[src/rtl/pre_alloc_pkg.sv]
// Shared helpers for the multi-port entry pre-allocator.
// Pure functions only; no state, no latency.
// No flow control here; callers own all handshakes.
package pre_alloc_pkg;

    // Widest handshake vector the lead-ones counter accepts (OUT_NUM bound).
    localparam int unsigned LO_MAX_W = 32;

    // Number of consecutive ones starting at bit 0, looking at the low n bits.
    function automatic int unsigned lead_ones_cnt(input logic [LO_MAX_W-1:0] v,
                                                  input int unsigned n);
        int unsigned cnt;
        logic        run;
        cnt = 0;
        run = 1'b1;
        for (int unsigned i = 0; i < LO_MAX_W; i++) begin
            if (i < n && run) begin
                if (v[i]) cnt = cnt + 1;
                else      run = 1'b0;
            end
        end
        return cnt;
    endfunction

    // Circular pointer advance with explicit wrap; step must not exceed depth,
    // so one subtraction is enough and depth need not be a power of two.
    function automatic int unsigned ptr_adv(input int unsigned ptr,
                                            input int unsigned step,
                                            input int unsigned depth);
        int unsigned s;
        s = ptr + step;
        if (s >= depth) s = s - depth;
        return s;
    endfunction

endpackage

[src/rtl/cmn_lead_one.sv]
// Priority encoder: lowest set bit of vec_i as one-hot and binary index.
// Purely combinational, zero latency.
// No flow control; vld_o is low when the vector is empty.
module cmn_lead_one #(
    parameter int WIDTH = 32,
    parameter int IDX_W = $clog2(WIDTH)
) (
    input  logic [WIDTH-1:0] vec_i,
    output logic [WIDTH-1:0] oh_o,
    output logic [IDX_W-1:0] idx_o,
    output logic             vld_o
);

    // Scan from the top so the lowest set bit is the last one written.
    always_comb begin
        oh_o  = '0;
        idx_o = '0;
        vld_o = 1'b0;
        for (int i = WIDTH - 1; i >= 0; i--) begin
            if (vec_i[i]) begin
                oh_o    = '0;
                oh_o[i] = 1'b1;
                idx_o   = IDX_W'(i);
                vld_o   = 1'b1;
            end
        end
    end

endmodule

[src/rtl/pre_alloc_multi.sv]
// Claims one free pool entry per cycle into a circular prefetch buffer and shows the oldest IDs on OUT_NUM in-order ports.
// Claim-to-output 1 cycle (no bypass); flush-to-release 1 cycle.
// Claim stalls while the registered count is full; ports pop as a ready prefix, up to OUT_NUM per cycle.
module pre_alloc_multi
    import pre_alloc_pkg::*;
#(
    parameter int ENTRY_NUM      = 32,
    parameter int ENTRY_ID_WIDTH = $clog2(ENTRY_NUM),
    parameter int PRE_ALLO_DEPTH = 4,
    parameter int OUT_NUM        = 2,
    parameter int CNT_WIDTH      = $clog2(PRE_ALLO_DEPTH + 1)
) (
    input  logic                                   clk,
    input  logic                                   rst_n,
    input  logic [ENTRY_NUM-1:0]                   v_in_vld,
    output logic [ENTRY_NUM-1:0]                   v_in_rdy,
    output logic [OUT_NUM-1:0]                     v_out_vld,
    input  logic [OUT_NUM-1:0]                     v_out_rdy,
    output logic [OUT_NUM-1:0][ENTRY_ID_WIDTH-1:0] v_out_index,
    input  logic                                   flush,
    output logic [ENTRY_NUM-1:0]                   v_release,
    output logic [CNT_WIDTH-1:0]                   avail_cnt
);

    localparam int PTR_W = (PRE_ALLO_DEPTH > 1) ? $clog2(PRE_ALLO_DEPTH) : 1;

    logic [ENTRY_NUM-1:0]      cand_oh;
    logic [ENTRY_ID_WIDTH-1:0] cand_id;
    logic                      cand_vld;

    logic [CNT_WIDTH-1:0]      cnt_q, cnt_d;
    logic [PTR_W-1:0]          rd_ptr_q, rd_ptr_d;
    logic [PTR_W-1:0]          wr_ptr_q, wr_ptr_d;
    logic [ENTRY_NUM-1:0]      v_release_q, v_release_d;
    logic [ENTRY_ID_WIDTH-1:0] buf_q [PRE_ALLO_DEPTH];
    logic [ENTRY_ID_WIDTH-1:0] buf_d [PRE_ALLO_DEPTH];

    logic                      claim;
    logic [CNT_WIDTH-1:0]      pop_n;
    logic [OUT_NUM-1:0]        rdy_inc;
    logic                      rdy_prefix_ok;

    cmn_lead_one #(
        .WIDTH (ENTRY_NUM),
        .IDX_W (ENTRY_ID_WIDTH)
    ) u_lead_one (
        .vec_i (v_in_vld),
        .oh_o  (cand_oh),
        .idx_o (cand_id),
        .vld_o (cand_vld)
    );

    // Full test uses the registered count, so a slot popped this cycle is reused next cycle.
    assign claim    = cand_vld && (int'(cnt_q) < PRE_ALLO_DEPTH) && !flush && rst_n;
    assign v_in_rdy = claim ? cand_oh : '0;

    // Ready must be a thermometer from port 0: adding one to it clears every set bit.
    assign rdy_inc       = v_out_rdy + OUT_NUM'(1);
    assign rdy_prefix_ok = ((rdy_inc & v_out_rdy) == '0);

    // Next state: flush drops everything and reports it; otherwise claim and pop together.
    always_comb begin
        cnt_d       = cnt_q;
        rd_ptr_d    = rd_ptr_q;
        wr_ptr_d    = wr_ptr_q;
        v_release_d = '0;
        pop_n       = '0;
        buf_d       = buf_q;
        if (flush) begin
            for (int i = 0; i < PRE_ALLO_DEPTH; i++) begin
                if (i < int'(cnt_q)) begin
                    v_release_d[buf_q[PTR_W'(ptr_adv(32'(rd_ptr_q), 32'(i), PRE_ALLO_DEPTH))]] = 1'b1;
                end
            end
            cnt_d    = '0;
            rd_ptr_d = '0;
            wr_ptr_d = '0;
        end else begin
            pop_n = CNT_WIDTH'(lead_ones_cnt(LO_MAX_W'(v_out_vld & v_out_rdy), OUT_NUM));
            if (claim) begin
                buf_d[wr_ptr_q] = cand_id;
                wr_ptr_d        = PTR_W'(ptr_adv(32'(wr_ptr_q), 32'd1, PRE_ALLO_DEPTH));
            end
            rd_ptr_d = PTR_W'(ptr_adv(32'(rd_ptr_q), 32'(pop_n), PRE_ALLO_DEPTH));
            cnt_d    = cnt_q + CNT_WIDTH'(claim) - pop_n;
        end
    end

    // Control state: occupancy, pointers and the one-cycle release pulse.
    always_ff @(posedge clk or negedge rst_n) begin
        if (!rst_n) begin
            cnt_q       <= '0;
            rd_ptr_q    <= '0;
            wr_ptr_q    <= '0;
            v_release_q <= '0;
        end else begin
            cnt_q       <= cnt_d;
            rd_ptr_q    <= rd_ptr_d;
            wr_ptr_q    <= wr_ptr_d;
            v_release_q <= v_release_d;
        end
    end

    // ID storage; slots beyond the occupancy are don't-care, so no reset.
    always_ff @(posedge clk) begin
        buf_q <= buf_d;
    end

    // Ports show the oldest IDs in order; validity depends only on occupancy.
    always_comb begin
        v_out_vld   = '0;
        v_out_index = '0;
        for (int k = 0; k < OUT_NUM; k++) begin
            v_out_vld[k]   = (int'(cnt_q) > k);
            v_out_index[k] = buf_q[PTR_W'(ptr_adv(32'(rd_ptr_q), 32'(k), PRE_ALLO_DEPTH))];
        end
    end

    assign v_release = v_release_q;
    assign avail_cnt = cnt_q;

    // Flag consumers that present a ready bit above a clear one.
    always_ff @(posedge clk) begin
        if (rst_n) begin
            assert (rdy_prefix_ok)
            else $warning("pre_alloc_multi: v_out_rdy %b is not a contiguous prefix from port 0", v_out_rdy);
        end
    end

endmodule
[config.mk]
export PLATFORM = ihp-sg13g2
export DESIGN_NAME = pre_alloc_multi
export DESIGN_NICKNAME = d
export VERILOG_FILES = /design/src/rtl/pre_alloc_pkg.sv /design/src/rtl/cmn_lead_one.sv /design/src/rtl/pre_alloc_multi.sv
export SDC_FILE = /design/constraint.sdc
export NUM_CORES = 1
export LEC_CHECK = 0
export BUFFER_PORTS_ARGS = -buffer_cell sg13g2_buf_1
export CORE_UTILIZATION = 60
export DETAILED_ROUTE_END_ITERATION = 10
export HOLD_SLACK_MARGIN = 0.02
export MAX_ROUTING_LAYER = Metal4
export PLACE_DENSITY_LB_ADDON = 0.2
export SETUP_SLACK_MARGIN = 0.05
export SLEW_MARGIN = 10
export SYNTH_ARGS = -nofsm -noshare
export SYNTH_HDL_FRONTEND = slang
export SYNTH_SLANG_ARGS = --single-unit
[constraint.sdc]
create_clock -name clk -period 2.4 [get_ports clk]
set_clock_uncertainty 0.15 [all_clocks]
set_input_delay 0.12 -clock clk [delete_from_list [all_inputs] [get_ports clk]]
set_output_delay 0.12 -clock clk [all_outputs]
set_load 0.005 [all_outputs]
======== Word-level counts from Yosys, hierarchy flattened ========
Cells that the tools add are included.
cells by class
  add/sub/neg operators ................... 14
  magnitude comparators ................... 29
  muxes and demuxes ....................... 159
  bitwise gates (word level) .............. 12
  reduce and logical (&&, ||, !) cells .... 11
operators by type and width
  operator                                                                          count
  32-bit two-way mux                                                                41
  5-bit two-way mux                                                                 45
  32-bit OR                                                                         3
  5-bit binary-select mux with 2-bit select                                         6
  1-bit two-way mux                                                                 39
  2-bit two-way mux                                                                 17
  3-bit >= comparator (second input constant)                                       11
  5-bit by 6-bit less-than comparator with 1-bit output (second input constant)     4
  2-bit inverter with 3-bit output                                                  7
  20-bit bitwise mux                                                                1
  1-bit demux with 5-bit select                                                     4
  5-bit by 1-bit >= comparator with 1-bit output (second input constant)            4
  3-bit two-way mux                                                                 5
  2-bit by 1-bit subtractor with 2-bit output (second input constant)               6
  5-bit demux with 2-bit select                                                     1
  1-bit logical AND                                                                 8
  2-bit by 1-bit adder with 3-bit output (second input constant)                    2
  2-bit by 2-bit adder with 3-bit output (second input constant)                    2
  3-bit by 1-bit greater-than comparator with 1-bit output (second input constant)  2
  1-bit by 3-bit less-than comparator with 1-bit output (first input constant)      2
  2-bit by 3-bit less-than comparator with 1-bit output (first input constant)      2
  2-bit by 3-bit adder with 4-bit output                                            1
  4-bit by 3-bit >= comparator with 1-bit output (second input constant)            1
  3-bit by 1-bit adder with 3-bit output                                            1
  10 further kinds                                                                  10
word-level totals
  flip-flop bits (word level) ............. 59
  output and inout bits ................... 79
  word-level logic and storage cells ...... 233

======== Depth between registers and ports, before layout ========
Gate-level depths: netlist of run 1.
  depth in word-level cells ............... 38
  depth in mapped cells ................... 10

======== Cells and area by module ========
Synthesis of run 1 repeated with hierarchy kept, for this count alone.
second synthesis, totals
  cells, all modules ...................... 510
  area total of the unflattened synthesis .. 8,276.7 um2
by module, submodules not included
  module           instances  cells each  area each (um2)
  pre_alloc_multi  1          384         7,086.4
  cmn_lead_one     1          126         1,190.2

======== Worst setup path before layout of run 1 ========
No wires, ideal clock.
  kind .................................... reg-to-reg
  from .................................... register rd_ptr_q[0]
  to ...................................... register v_release_q[16] (netlist: v_release[16])
  setup time .............................. 126 ps
  arrival ................................. 1,099 ps
  slack ................................... 1,025 ps
  cell stages (with the launch flop) ...... 8
  clock period less this slack ............ 1,375 ps
  cells stage by stage .................... dfrbpq_1 > buf_4 > buf_8 > mux4_1 > buf_1 > nor3_1 > a22oi_1 > a21oi_1
on the way
  word-level cells in the longest chain between the ends .. 23
  elaborated cells on any way between the ends .. 70
ends and longest elaborated chain
  element                                                                                         RTL line                RTL
  from (decl)                                                                                     pre_alloc_multi.sv:32   logic [PTR_W-1:0] rd_ptr_q, rd_ptr_d;
  from (signal assigned)                                                                          pre_alloc_multi.sv:98   rd_ptr_q <= rd_ptr_d;
  branches (longest 21 deep; another with 5-bit by 6-bit less-than comparator with 1-bit output)  -
  32-bit two-way mux (*)                                                                          pre_alloc_multi.sv:71   if (i < int'(cnt_q)) begin
  32-bit two-way mux (*)                                                                          pre_alloc_multi.sv:69   if (flush) begin
  net v_release_d[16]                                                                             pre_alloc_multi.sv:34   logic [ENTRY_NUM-1:0] v_release_q, v_release_d;
  to (signal assigned)                                                                            pre_alloc_multi.sv:100  v_release_q <= v_release_d;
  to (decl)                                                                                       pre_alloc_multi.sv:34
Mark *: on every way through the listed nets, which the timed path passes. The select of a mux whose other input is x is not followed.
A chain may end at the register's enable or synchronous reset.

======== Worst setup path in the final report of run 1 ========
  from .................................... input port flush
  to ...................................... output port v_in_rdy[14]
on the way
  word-level cells in the longest chain between the ends .. 4
ends and longest elaborated chain
  element                          RTL line               RTL
  from (decl)                      pre_alloc_multi.sv:20  input logic flush,
  1-bit zero test                  pre_alloc_multi.sv:54  assign claim = cand_vld && (int'(cnt_q) < PRE_ALLO_DEPTH) && !flush && rst_n;
  1-bit logical AND (2 in series)  pre_alloc_multi.sv:54
  32-bit two-way mux               pre_alloc_multi.sv:55  assign v_in_rdy = claim ? cand_oh : '0;
  to (decl)                        pre_alloc_multi.sv:16  output logic [ENTRY_NUM-1:0] v_in_rdy,
No other way between the ends.

==> results of run 1 <==
==> sequential cells by signal (all words and copies together), names as in the netlist <==
register and count:
v_release 32, buf_q 20, avail_cnt 3, rd_ptr_q 2, wr_ptr_q 2
==> cells in the final DEF (no fill, tap or decap), drive strengths merged, types with 8 or more instances in the layout <==
master | Yosys | routed
a22oi | 64 | 64
mux4 | 20 | 20
a21oi | 44 | 44
dfrbpq | 59 | 59
buf | 35 | 150
mux2 | 14 | 14
and3 | 12 | 12
nand2b | 11 | 11
nand3 | 8 | 8
tiehi | 1 | 20
o21ai | 23 | 23
nor2 | 41 | 41
nor3 | 22 | 22
nor4 | 21 | 21
nand2 | 29 | 29
inv | 31 | 36
nor2b | 14 | 14
and2 | 15 | 15
==> per-stage QoR <==
step	util, %	area (um^2)	hold slack, ps	setup slack [ps]	cells
after floorplan	-	7970	67.0	1030	511
after global placement	68.5	8540	161	609	609
after detailed placement	68.5	8540	180	565	609
after CTS	72.5	9040	37.6	369	636
after global routing	72.5	9040	48.4	191	636
final	72.5	9040	48.5	350	636
==> timing repair <==
action / CTS / global route
endpoints found under the hold margin: 12 / 0
setup endpoints to repair: 0 / 0
hold buffers: 5 / 0
setup buffers: 0 / 0
==> worst max-delay path, delay by kind of cell <==
family / cells / cell delay, ps
AO/OA/AOI/OAI: 1 / 230
buffers and inverters: 4 / 780
AND/OR/NAND/NOR: 3 / 650
==> kinds of logic after synthesis <==
| family | after synthesis | synth area share [%] |
|---|---|---|
| other | 1 | 0.0927 |
| AO/OA/AOI/OAI | 135 | 17.4 |
| flip-flops | 59 | 36.9 |
| AND/OR/NAND/NOR | 193 | 24.6 |
| multiplexers | 34 | 13.0 |
| XOR/XNOR | 4 | 0.742 |
| buffers and inverters | 66 | 7.25 |
==> power by group through the flow <==
stage	logic, mW	clock network, mW	registers [mW]
global route	0.498	0.844	1.44
finish	0.465	0.779	1.43
CTS	0.457	0.798	1.43
floorplan	0.364	0	1.42
global placement	0.438	0	1.44
detailed placement	0.451	0	1.45
==> per-layer routing <==
| metal | vias up | share of wire, % | GRT usage [%] |
|---|---|---|---|
| Metal3 | 258 | 41 | 14.5 |
| Metal1 | 2147 | - | - |
| Metal5 | - | 0 | - |
| Metal4 | 0 | 7.9 | 0.807 |
| Metal2 | 2040 | 51 | 29.9 |
==> worst paths after layout <==
path	from	endpoint	slack (ps)	depth (start not counted)
setup / recovery	flush	v_in_rdy[14]	350	8
hold / removal	rst_n	v_release[10]	50	1
setup reg to reg	rd_ptr_q[0]	v_release[0]	520	6
hold reg to reg	buf_q[17]	buf_q[17]	190	2
max in group asynchronous	rst_n	v_release[29]	1520	3
min in group clk	v_in_vld[0]	buf_q[15]	60	5
==> cell type report <==
cell class	count	area [um^2]	area share, %
Tie cell	20	145	1.61
Timing Repair Buffer	138	1050	11.6
Clock inverter	5	27.2	0.301
Clock buffer	17	392	4.33
Multi-Input combinational cell	366	4370	48.3
Inverter	31	174	1.93
Sequential cell	59	2890	32.0
==> summary.txt, run 1 <==
Core area: 12500 um^2
Outcome: finished with violations
Final hold vios: 0
Crit path arrival time: 1780 ps
Gpl congestion: 0.720
Vias in the first global route: 4200
Vias per std cell: 6.99
Die width: 149 um
Cell Pwr Density: 296 nW/um^2
FMAX: 0.488 GHz
Most common cell in the synthesized netlist: a22oi_1
Vias: 4445
CP max stage delay: 370 ps
Pins over their fanout limit: 1
CTS tree: built
Synth Register Bits: 59
Crit-path cells: dlygate4sd3_1 -> buf_1 -> inv_2 -> nand3_1 -> a21oi_2 -> nand4_1 -> nor4_1 -> buf_1
Max_cap viols: 0
ANT nets after route: 0
Flop pwr share: 53.6%
# resized after CTS: 0
LEAKAGE: 258 nW
Commonest cells post-synth: a22oi_1 (64), dfrbpq_1 (59), a21oi_1 (43), nor2_1 (36)
H-Tree Depth: 4
Main area contributors after synthesis: dfrbpq_1 (37%), mux4_1 (9.7%), a22oi_1 (8.9%)
Slew Limit Headroom: 83.3%
First-pass GRT wire length: 27.7 mm
Gate Count Post-Synth: 492
Syn Area/Cell: 15.9 um^2
Drt first pass iters: 5
Worst path required time: 2130 ps
Total CTS buffers: 17
TAP cells: 0
Area Overhead vs Synth: 15.5%
Worst path most repeated cell: buf_1
Clk pwr share: 29.1%
Type of origin of the critical path: input port
Fraction of layout instances using a drive strength above 1: 6.92%
Warnings, synthesis: 1
HPWL Detailed: 13.9 mm
Failing checks: max-fanout violations
Clk buf depth: 2
Clock slew at reported path FFs: 30 ps
Nets: 670
Clk root buf: buf_4
Worst path slowest cell: dlygate4sd3_1
Fin crit period: 2050 ps
Routed len/inst: 27.8 um
Gate power share: 17.4%
WL Metal2: 9.07 mm
Seq/Total Area, Yosys: 36.9%
Remaining DRCs: 0
Largest area contributor in the synthesized netlist: dfrbpq_1
Row count: 29
Fill cell count: 592
Critical path class: in2out
Crit Path Max Fanout: 8
Die area: 22300 um^2
RSZ-0062 raised after global routing: no
Syn Std Cell Area: 7830 um^2
Ys flop type: dfrbpq_1
Internal Dissipation: 2.12 mW
Pin count of the biggest net entering global routing: 17
Initial antenna violation count: 0
GRT Total Usage: 15.0%
Setup violations, final: 0
DR WL Metal3: 7.25 mm
Port Buffers: 115
Max Transition Viols Final: 0
Clock Sinks: 59
Fin crit share: 85.4%
Cell variety after synth: 39
Antenna cells: 0
Switch Pwr: 0.553 mW
Peak VDD IR: 0.00312 V
Fin Setup TNS: 0 ps
Height of the die: 149 um
DRT Wirelength: 17.7 mm
Design Power: 2.68 mW
Latest clock arrival within the worst-skew pair: 330 ps
Synth top area share: 36.9%
Initial Util: 62.8%
Critical Path End Type: output port
Switching Fraction: 20.7%
Total gr overflow: 0
Io pins: 116
Slew @ Worst Pin: 419 ps
Routed Metal4 length: 1.40 mm
Worst Hold Class: in2async
DRT iter0 DRCs: 534
(Power assumes the default switching activity.)
==> run 2: changes to the inputs <==
==> constraint.sdc (replaced) <==
create_clock -name clk -period 2.6 [get_ports clk]
set_clock_uncertainty 0.15 [all_clocks]
set_input_delay 0.13 -clock clk [delete_from_list [all_inputs] [get_ports clk]]
set_output_delay 0.13 -clock clk [all_outputs]
set_load 0.005 [all_outputs]
==> run 2 against run 1 <==
Against the previous run: die area is the same; sequential share of layout area is the same; the run still ends with max-fanout violations unresolved; utilization is the same; first-iteration DRC count shrank 18%; register-to-register slack better by 210 ps; via count down 3.0%; critical endpoint is now v_in_rdy[15]; worst hold slack better by 5.8 ps.
==> summary.txt, run 2 (same netlist as run 1, synthesis figures left out) <==
Most frequent cells in the layout: buf_1 (133), a22oi_1 (64), dfrbpq_1 (59)
Port Buffers: 115
Peak VDD IR: 0.00389 V
Max Transition Viols Final: 0
Final hold vios: 0
Clk root buf: buf_4
Crit path arrival time: 1740 ps
Latest clock arrival within the worst-skew pair: 330 ps
Max_cap viols: 0
Nets: 670
GRT Total Usage: 14.5%
Routed len/inst: 26.6 um
Dpl cells: 609
Pins over their fanout limit: 1
Failing checks: max-fanout violations
Fin crit share: 77.6%
Die width: 149 um
CTS tree: built
Initial Util: 62.8%
Fill cell count: 587
Die area: 22300 um^2
Flip-flop count of the largest register after layout: 32
Drt first pass iters: 4
FMAX: 0.496 GHz
First-pass GRT wire length: 26.9 mm
Pin count of the biggest net entering global routing: 17
H-Tree Depth: 4
Layout Utilization: 72.5%
Initial antenna violation count: 0
Cell Pwr Density: 273 nW/um^2
LEAKAGE: 259 nW
Fraction of layout instances using a drive strength above 1: 6.92%
Commonest non-fill, non-tap cell in the layout: buf_1
ANT nets after route: 0
Gpl congestion: 0.730
HPWL Detailed: 13.4 mm
Clock Sinks: 59
Vias per std cell: 6.78
Area of the multi-input gates: 4370 um^2
Io pins: 116
Critical path class: reg2out
Outcome: finished with violations
Worst Hold Class: in2async
Total CTS buffers: 17
RSZ-0062 raised after global routing: no
Core area: 12500 um^2
Antenna cells: 0
Vias in the first global route: 4250
Remaining DRCs: 0
Fin Setup TNS: 0 ps
Slew Limit Headroom: 81.7%
Slew @ Worst Pin: 460 ps
Post-route insts no fill: 636
TAP cells: 0
Clock slew at reported path FFs: 30 ps
Vias: 4310
Area Overhead vs Synth: 15.5%
Crit Path Max Fanout: 8
Clk buf depth: 2
Critical Path End Type: output port
Reg area: 2890 um^2
Height of the die: 149 um
Worst path required time: 2320 ps
Setup violations, final: 0
DRT Wirelength: 16.9 mm
Row count: 29
Total gr overflow: 0
Fin crit period: 2020 ps
Type of origin of the critical path: flop
DRT iter0 DRCs: 438
Postcts setup bufs: 0
-- run 2: cell counts in the layout (fill, tap and decap cells not counted) --
No cell type changed its count.
-- run 2: per-layer routing --
layer,share of wire (%),wire length [um],track usage [%],vias to the layer above
Metal1,-,-,-,2143
Metal4,7.0,1180,0.994,0
Metal5,0,0,-,-
Metal3,42,7050,14.7,226
Metal2,51,8660,27.7,1941
-- run 2: cell type report --
cell class | instances | share of cell area (%)
inverter | 31 | 1.93
sequential | 59 | 32.0
tie | 20 | 1.61
multi-input combinational | 366 | 48.3
clock buffer | 17 | 4.33
timing repair buffer | 138 | 11.6
clock inverter | 5 | 0.301
-- run 2: where the power goes --
| part | total (mW) | internal (mW) | switching [mW] |
|---|---|---|---|
| sequential | 1.32 | 1.29 | 0.0358 |
| combinational | 0.427 | 0.206 | 0.220 |
| clock | 0.722 | 0.469 | 0.253 |
| total | 2.47 | 1.96 | 0.509 |
-- run 2: final timing paths --
path | from | endpoint | slack, ps | depth (start not counted)
min in group clk | v_in_vld[0] | buf_q[5] | 110 | 5
max in group asynchronous | rst_n | v_release[18] | 1780 | 4
worst min-delay path | rst_n | v_release[28] | 50 | 2
worst max register to register | rd_ptr_q[0] | v_release[8] | 730 | 5
worst min register to register | buf_q[17] | buf_q[17] | 180 | 2
worst max-delay path | avail_cnt[2] | v_in_rdy[15] | 580 | 6
-- run 2: critical path, cell delays in order (launching register included) --
cell and delay, ps:
dfrbpq_1 240, inv_1 160, nand3_1 220, a21oi_2 220
nand4_1 260, nor4_1 170, buf_1 120
-- run 2: through the flow --
step,power (mW),area (um^2),hold WS [ps],worst slack (ps)
detailed placement,1.75,8540,166,791
floorplan,1.65,7970,77.0,1220
CTS,2.48,9040,55.9,587
finish,2.47,9040,54.4,583
global placement,1.74,8540,163,846
global route,2.56,9040,70.8,443
-- run 2: timing repair --
| action | in CTS | in global routing |
|---|---|---|
| hold buffers | 5 | 0 |
| endpoints found under the hold margin | 12 | 0 |
| gates resized for setup | 0 | 0 |
==> run 3: changes to the inputs <==
--- a/config.mk
+++ b/config.mk
@@ -6,7 +6,7 @@
 export NUM_CORES = 1
 export LEC_CHECK = 0
 export BUFFER_PORTS_ARGS = -buffer_cell sg13g2_buf_1
-export CORE_UTILIZATION = 60
+export CORE_UTILIZATION = 50
 export DETAILED_ROUTE_END_ITERATION = 10
 export HOLD_SLACK_MARGIN = 0.02
 export MAX_ROUTING_LAYER = Metal4
==> constraint.sdc (replaced) <==
create_clock -name clk -period 1.8 [get_ports clk]
set_clock_uncertainty 0.15 [all_clocks]
set_input_delay 0.09 -clock clk [delete_from_list [all_inputs] [get_ports clk]]
set_output_delay 0.09 -clock clk [all_outputs]
set_load 0.005 [all_outputs]
==> run 3 against run 2 <==
Against the previous run: utilization is 11 points lower; critical path type is now reg2reg; the flow still finishes with violations (max-fanout violations); count of clock-buffer cells in the layout stayed put; via count is 4.6% higher; flip-flop and latch count stayed put; non-clock buffer count is 24 higher; routed wire length is 12% higher; cell count is 3.8% higher; register-to-register slack worse by 590 ps; highest routed layer unchanged.
==> summary.txt, run 3 (same netlist as run 1, synthesis figures left out) <==
Layout Utilization: 61.7%
Cell Pwr Density: 390 nW/um^2
Initial antenna violation count: 0
Outcome: finished with violations
Die width: 160 um
Io pins: 116
Pins over their fanout limit: 1
Gpl congestion: 0.691
Pin count of the biggest net entering global routing: 17
Vias per std cell: 6.83
Row count: 32
Routed len/inst: 28.7 um
Post-place setup slack: 188 ps
Reg area: 2890 um^2
Commonest non-fill, non-tap cell in the layout: buf_1
Clock Sinks: 59
Post-DP Area: 8670 um^2
CP max stage delay: 330 ps
Final worst setup slack: 138 ps
Area of the multi-input gates: 4370 um^2
Post-route insts no fill: 660
Max Transition Viols Final: 0
Switch Pwr: 0.775 mW
Height of the die: 160 um
DRT iter0 DRCs: 390
Worst Hold Class: in2reg
Clock slew at reported path FFs: 30 ps
Gate power share: 18.5%
First-pass GRT wire length: 30.0 mm
H-Tree Depth: 4
Design Power: 3.64 mW
Critical Path End Type: flop
Die area: 25600 um^2
Flip-flop count of the largest register after layout: 32
Max_cap viols: 0
Switching Fraction: 21.3%
HPWL Detailed: 15.0 mm
Vias in the first global route: 4374
Worst path slowest cell: mux4_1
Crit Path Max Fanout: 8
Total CTS buffers: 17
Setup violations, final: 0
CTS tree: built
Dpl cells: 622
Critical path class: reg2reg
Nets: 694
Clk pwr share: 29.0%
Total gr overflow: 0
TAP cells: 0
Drt first pass iters: 5
Clk root buf: buf_4
Final hold vios: 0
Design area: 9320 um^2
Antenna cells: 0
Slew Limit Headroom: 86.5%
LEAKAGE: 403 nW
Most frequent cells in the layout: buf_1 (144), a22oi_1 (64), dfrbpq_1 (59)
Vias: 4508
Hold slack: 72.1 ps
RSZ-0062 raised after global routing: no
Crit path arrival time: 1710 ps
Type of origin of the critical path: flop
Crit-path cells: buf_2 -> mux4_1 -> nor3_2 -> a22oi_1 -> a21oi_1
Initial Util: 51.9%
Fill cell count: 813
DRT Wirelength: 19.0 mm
Port Buffers: 115
Flop pwr share: 52.5%
Fraction of layout instances using a drive strength above 1: 7.88%
GRT Total Usage: 14.0%
Slew @ Worst Pin: 338 ps
Core area: 15100 um^2
Internal Dissipation: 2.86 mW
Area Overhead vs Synth: 19.0%
ANT nets after route: 0
Peak VDD IR: 0.00714 V
Fin crit share: 92.3%
Fin Setup TNS: 0 ps
Worst path required time: 1840 ps
FMAX: 0.602 GHz
Failing checks: max-fanout violations
Latest clock arrival within the worst-skew pair: 330 ps
Remaining DRCs: 0
Fin crit period: 1660 ps
Clk buf depth: 2
==> run 3: power by group through the flow <==
| stage | clock, mW | combinational, mW | sequential [mW] |
|---|---|---|---|
| CTS | 1.08 | 0.661 | 1.91 |
| floorplan | 0 | 0.485 | 1.90 |
| finish | 1.05 | 0.671 | 1.91 |
| global placement | 0 | 0.632 | 1.92 |
| global route | 1.14 | 0.717 | 1.92 |
| detailed placement | 0 | 0.646 | 1.93 |
==> run 3: layout make-up <==
class | count | share of cell area (%)
multi-input combinational | 366 | 46.9
sequential | 59 | 31.0
clock buffer | 17 | 4.21
timing repair buffer | 162 | 14.2
inverter | 31 | 1.87
tie | 20 | 1.56
clock inverter | 5 | 0.292
==> run 3: critical path: cells and delay by family (launching register included) <==
| family | cells | cell delay [ps] |
|---|---|---|
| mux | 1 | 330 |
| flops | 1 | 260 |
| buf+inv | 1 | 200 |
| compound gates | 2 | 270 |
| simple gates | 1 | 310 |
==> run 3: final timing paths <==
check,start,depth (start not counted),slack [ps],endpoint
max in group asynchronous,rst_n,6,370,v_release[26]
setup reg to reg,rd_ptr_q[0],5,140,v_release[24]
min in group asynchronous,rst_n,2,210,avail_cnt[2]
hold reg to reg,buf_q[17],2,180,buf_q[17]
setup / recovery,rd_ptr_q[0],5,140,v_release[24]
hold / removal,v_out_rdy[1],5,70,rd_ptr_q[0]
==> run 3: repair_timing <==
action                                 in CTS  in global routing
setup buffers                               4                  2
setup endpoints to repair                   3                 14
pin swaps                                   0                  2
resized for setup                           0                  0
hold buffers                               10                  0
endpoints found under the hold margin      13                  0
==> run 3: layer usage <==
layer / share of wire [%] / wire length, um / global-route usage, % / up-vias
Metal5: 0 / 0 / - / -
Metal4: 7.3 / 1390 / 0.705 / 0
Metal3: 41 / 7750 / 13.9 / 244
Metal1: - / - / - / 2201
Metal2: 52 / 9820 / 27.5 / 2063
